`config.mk`:
```
export PLATFORM = ihp-sg13g2
export DESIGN_NAME = oam_dma
export DESIGN_NICKNAME = d
export VERILOG_FILES = /design/src/rtl/nes_bus_pkg.sv /design/src/rtl/dma_bus_mux.sv /design/src/rtl/oam_dma.sv
export SDC_FILE = /design/constraint.sdc
export NUM_CORES = 1
export LEC_CHECK = 0
export BUFFER_PORTS_ARGS = -buffer_cell sg13g2_buf_2
export CAP_MARGIN = 20
export CORE_ASPECT_RATIO = 0.6
export CORE_MARGIN = 35
export CORE_UTILIZATION = 36
export CTS_CLUSTER_DIAMETER = 150
export DETAILED_ROUTE_END_ITERATION = 6
export HOLD_SLACK_MARGIN = 0.12
export PLACE_DENSITY = 0.6
export SLEW_MARGIN = 20
export SYNTH_ARGS = -nofsm -noshare
export SYNTH_HDL_FRONTEND = slang
export SYNTH_HIERARCHICAL = 1
export SYNTH_SLANG_ARGS = --single-unit
export TNS_END_PERCENT = 20
```
`constraint.sdc`:
```
create_clock -name clk -period 2.6 [get_ports clk]
set_input_delay 0.52 -clock clk [delete_from_list [all_inputs] [get_ports clk]]
set_output_delay 0.52 -clock clk [all_outputs]
set_load 0.1 [all_outputs]
```
`src/rtl/nes_bus_pkg.sv`:
```
// Shared definitions for masters on the NES system memory bus.
// Holds the DMA state encoding, fixed register addresses and the bus request struct.
package nes_bus_pkg;

  localparam logic [15:0] ADDR_OAMDMA  = 16'h4014;
  localparam logic [15:0] ADDR_OAMDATA = 16'h2004;

  typedef enum logic [2:0] {
    IDLE  = 3'd0,
    HALT  = 3'd1,
    ALIGN = 3'd2,
    READ  = 3'd3,
    WRITE = 3'd4
  } dma_state_t;

  typedef struct packed {
    logic [15:0] addr;
    logic [7:0]  wdata;
    logic        we;
    logic        re;
  } bus_req_t;

endpackage

```
`src/rtl/dma_bus_mux.sv`:
```
// Combinational selector between the CPU and a DMA master on the shared bus.
// Any future DMA master (e.g. DMC) can reuse it with its own select.
module dma_bus_mux
  import nes_bus_pkg::*;
(
  input  logic     dma_sel,
  input  bus_req_t cpu_req,
  input  bus_req_t dma_req,
  output bus_req_t bus_req
);

  assign bus_req = dma_sel ? dma_req : cpu_req;

endmodule

```
`src/rtl/oam_dma.sv`:
```
// Sprite DMA: on a CPU write to $4014 it halts the CPU and copies one 256-byte
// page to the OAM data port with alternating read/write bus cycles.
module oam_dma
  import nes_bus_pkg::*;
#(
  parameter logic [15:0] DMA_TRIG_ADDR = ADDR_OAMDMA,
  parameter logic [15:0] OAM_DATA_ADDR = ADDR_OAMDATA
) (
  input  logic        clk,
  input  logic        rst,
  input  logic [15:0] cpu_mem_addr,
  input  logic [7:0]  cpu_mem_data_out,
  input  logic        cpu_mem_write_en,
  input  logic        cpu_mem_read_en,
  input  logic [7:0]  mem_data_in,
  output logic [15:0] mem_addr,
  output logic [7:0]  mem_data_out,
  output logic        mem_write_en,
  output logic        mem_read_en,
  output logic        halt,
  output logic        dma_active
);

  dma_state_t  state, state_nxt;
  logic        cyc_par;
  logic [7:0]  page;
  logic [7:0]  idx;
  logic        trig;
  bus_req_t    cpu_req, dma_req, bus_req;

  assign trig = cpu_mem_write_en && (cpu_mem_addr == DMA_TRIG_ADDR);

  always_ff @(posedge clk or posedge rst) begin
    if (rst) begin
      state   <= IDLE;
      cyc_par <= 1'b0;
      page    <= 8'h00;
      idx     <= 8'h00;
    end else begin
      state   <= state_nxt;
      cyc_par <= ~cyc_par;
      if (state == IDLE && trig) begin
        page <= cpu_mem_data_out;
        idx  <= 8'h00;
      end else if (state == WRITE) begin
        idx <= idx + 8'd1;
      end
    end
  end

  // Next state and DMA-side bus request; CPU inputs only matter in IDLE.
  always_comb begin
    state_nxt     = state;
    dma_req       = '0;
    case (state)
      IDLE:  if (trig) state_nxt = HALT;
      HALT:  state_nxt = cyc_par ? ALIGN : READ;
      ALIGN: state_nxt = READ;
      READ: begin
        dma_req.addr = {page, idx};
        dma_req.re   = 1'b1;
        state_nxt    = WRITE;
      end
      WRITE: begin
        dma_req.addr  = OAM_DATA_ADDR;
        dma_req.wdata = mem_data_in;
        dma_req.we    = 1'b1;
        state_nxt     = (idx == 8'hFF) ? IDLE : READ;
      end
      default: state_nxt = IDLE;
    endcase
  end

  assign dma_active = (state != IDLE);
  assign halt       = dma_active;

  always_comb begin
    cpu_req.addr  = cpu_mem_addr;
    cpu_req.wdata = cpu_mem_data_out;
    cpu_req.we    = cpu_mem_write_en;
    cpu_req.re    = cpu_mem_read_en;
  end

  dma_bus_mux u_mux (
    .dma_sel (dma_active),
    .cpu_req (cpu_req),
    .dma_req (dma_req),
    .bus_req (bus_req)
  );

  assign mem_addr     = bus_req.addr;
  assign mem_data_out = bus_req.wdata;
  assign mem_write_en = bus_req.we;
  assign mem_read_en  = bus_req.re;

endmodule

```
==> summary.md <==
| Metric | Value |
|---|---|
| Layout Nets | 251 |
| Setup tns final | 0 ps |
| Final ANT Viol Nets | 0 |
| Outcome | complete, no violations |
| YS warnings | 4 |
| Die area | 24500 sq um |
| Routed via count | 1234 |
| Dpl cell area | 3080 sq um |
| Die H | 136 um |
| Synth area leader | dfrbpq_1 |
| Initial DRT Pass Iterations | 4 |
| Via/cell ratio | 5.79 |
| Period minus WS final | 2070 ps |
| Critical path data required time | 2080 ps |
| CTS resizes | 0 |
| Post-synth top area share | 0.373 |
| Top Ports | 64 |
| Metal2 Use GR | 0.0921 |
| Worst-Margin Slew | 315 ps |
| Reg-to-Reg Start | state[2] |
| Starting density of the core | 0.395 |
| Worst r2r dst | page[1] |
| Critical path arrival | 1550 ps |
| Core area | 6650 sq um |
| R2R depth | 7 |
| Die Span X | 180 um |
| FF-to-FF setup slack | 990 ps |
| Most frequent cells in the layout | buf_2, and2_1, mux2_1, dfrbpq_1 |
| Layout area overhead | 20.1% |
| Unrepaired setup endpoints after global routing | false |
| Sequential area share after synthesis | 0.373 |
| Drt drc | 0 |
| Slew headroom | 0.875 |
| Worst skew pair latency | 190 ps |
| Metal3 Use GR | 0.0676 |
| Worst setup EP type | primary output |
| Synth cell types | 24 |
| Tap cell count | 0 |
| Postcts setup bufs | 0 |
| Crit share post-route | 0.798 |
| Clock Pin Slew Worst Setup and Hold Paths | 40 ps |
| Post-Syn Nets | 179 |
| CTS buffer count | 5 |
| Clk_skew | 2.69 ps |
| Synth area leaders | dfrbpq_1, mux2_1, mux2_2 |
| Largest net degree at the start of global routing | 9 |
| Avg Cell Area, Syn | 18.4 sq um |
| Peak fanout along the critical path | 8 |
| Register bit total from synthesis | 20 |
| Multi-input gate area | 1410 sq um |
| CTS sink count | 20 |
| Critical path launch point type | flop |
| WL/cell | 34.4 um |
| Fraction of layout cells with a size suffix above 1 | 0.394 |
| Min-Delay Path Depth | 1 |
| RePlAce Congestion | 0.558 |
| Final-report hold violation count | 0 |
| Total track usage | 0.0392 |
| Final instance area | 3150 sq um |
| Post-Syn Instances | 143 |
| Peak supply drop | 6.09 mV |
| ANT cells | 0 |
| Post-DP HPWL | 6380 um |
| Storage element area | 980 sq um |
| DRC violation total after the first TritonRoute iteration | 59 |
| Commonest non-fill, non-tap cell in the layout | buf_2 |
| Clock tree buffer depth | 2 |
| Hold Crit Class | flop to flop |
| CTS root buffer | buf_4 |
| Max cap viols | 0 |
| Fillers | 393 |
| Port Buffers | 63 |
| Global-route wire length before repair | 10500 um |
| Power per cell area | 560 nW/um^2 |
| Vias in the first global route | 1419 |
| CTS tree | done |
| Slew Viols, Final | 0 |
| Mapped Area | 2630 sq um |
| Hold worst-path end | cyc_par |
| Leakage Power | 238 nW |
| Metal4 usage | 0 |
| Row Count | 16 |
| Max-fanout violation count | 0 |
| Busiest grt layer | Metal2 |
| Max frequency | 482 MHz |
| Routed wire length | 7340 um |
| Critical path class | flop to primary output |
| CTS Hold Bufs | 0 |
| HP Start | cyc_par |
| Total congestion overflow | 0 |
| H-tree depth | 2 |
| Initial antenna violation count | 0 |
| # setup viols final | 0 |
## worst max path at each step
| stage | startpoint | end | slack [ps] | cells after the start |
|---|---|---|---|---|
| after floorplan | state[0] | mem_data_out[2] | 850 | 6 |
| after global placement | state[0] | mem_data_out[0] | 820 | 6 |
| after detailed placement | state[0] | mem_data_out[0] | 740 | 6 |
| after CTS | state[0] | mem_data_out[0] | 530 | 6 |
| after global routing | state[0] | mem_data_out[7] | 420 | 6 |
| final | state[0] | mem_data_out[0] | 530 | 6 |
## layer usage
layer	routed length (um)	part of all wire	vias to the layer above
Metal2	3940	0.54	575
Metal1	-	-	651
Metal3	3370	0.46	8
Metal5	0	0	-
Metal4	28	0.0038	0
## power breakdown
group,total [W],switching (W),internal (W)
Clock,0.000140,0.0000687,0.0000707
Sequential,0.000516,0.0000359,0.000480
Combinational,0.00111,0.000808,0.000301
## synthesized netlist by cell type
master and instances:
and2_1 24, mux2_1 22, dfrbpq_1 20, mux2_2 12
nor2_1 11, nand4_1 7, xor2_1 7, buf_1 6
inv_1 5, nand3_1 4, buf_16 3, nand2_1 3
nor4_2 3, a21o_1 2, and3_1 2, o21ai_1 2
or4_1 2, xnor2_1 2, a22oi_1 1, and4_1 1
buf_8 1, inv_2 1, nand2b_1 1, nor3_1 1
## kinds of logic after synthesis
group	count (synthesis)	synth area share
compound gates	5	0.0207
xor+xnor	9	0.0498
buf+inv	16	0.0905
flops	20	0.373
mux	34	0.243
simple gates	59	0.223
## state kept, by name (all words and copies together), names as in the netlist
register / count
idx: 8
page: 8
state: 3
cyc_par: 1
## area by class of cell
| class | count | area share |
|---|---|---|
| Clock buffer | 5 | 0.0230 |
| Inverter | 6 | 0.0109 |
| Timing Repair Buffer | 75 | 0.209 |
| Multi-Input combinational cell | 107 | 0.446 |
| Sequential cell | 20 | 0.311 |
## worst max-delay path, stage by stage (launching register included)
cell	delay (ps)
dfrbpq_1	220
nor2_1	280
and2_1	220
buf_1	200
and2_1	130
mux2_2	100
buf_2	210
## stage by stage
step	util	hold WS [ps]	total power [W]	std cells	setup slack, ps
after CTS	0.474	274	0.00178	213	526
after global routing	0.474	282	0.00184	213	418
after global placement	0.463	247	0.00162	208	824
after detailed placement	0.463	262	0.00164	208	744
final	0.474	269	0.00176	213	526
after floorplan	-	226	0.00151	143	853
(Power assumes the default switching activity.)
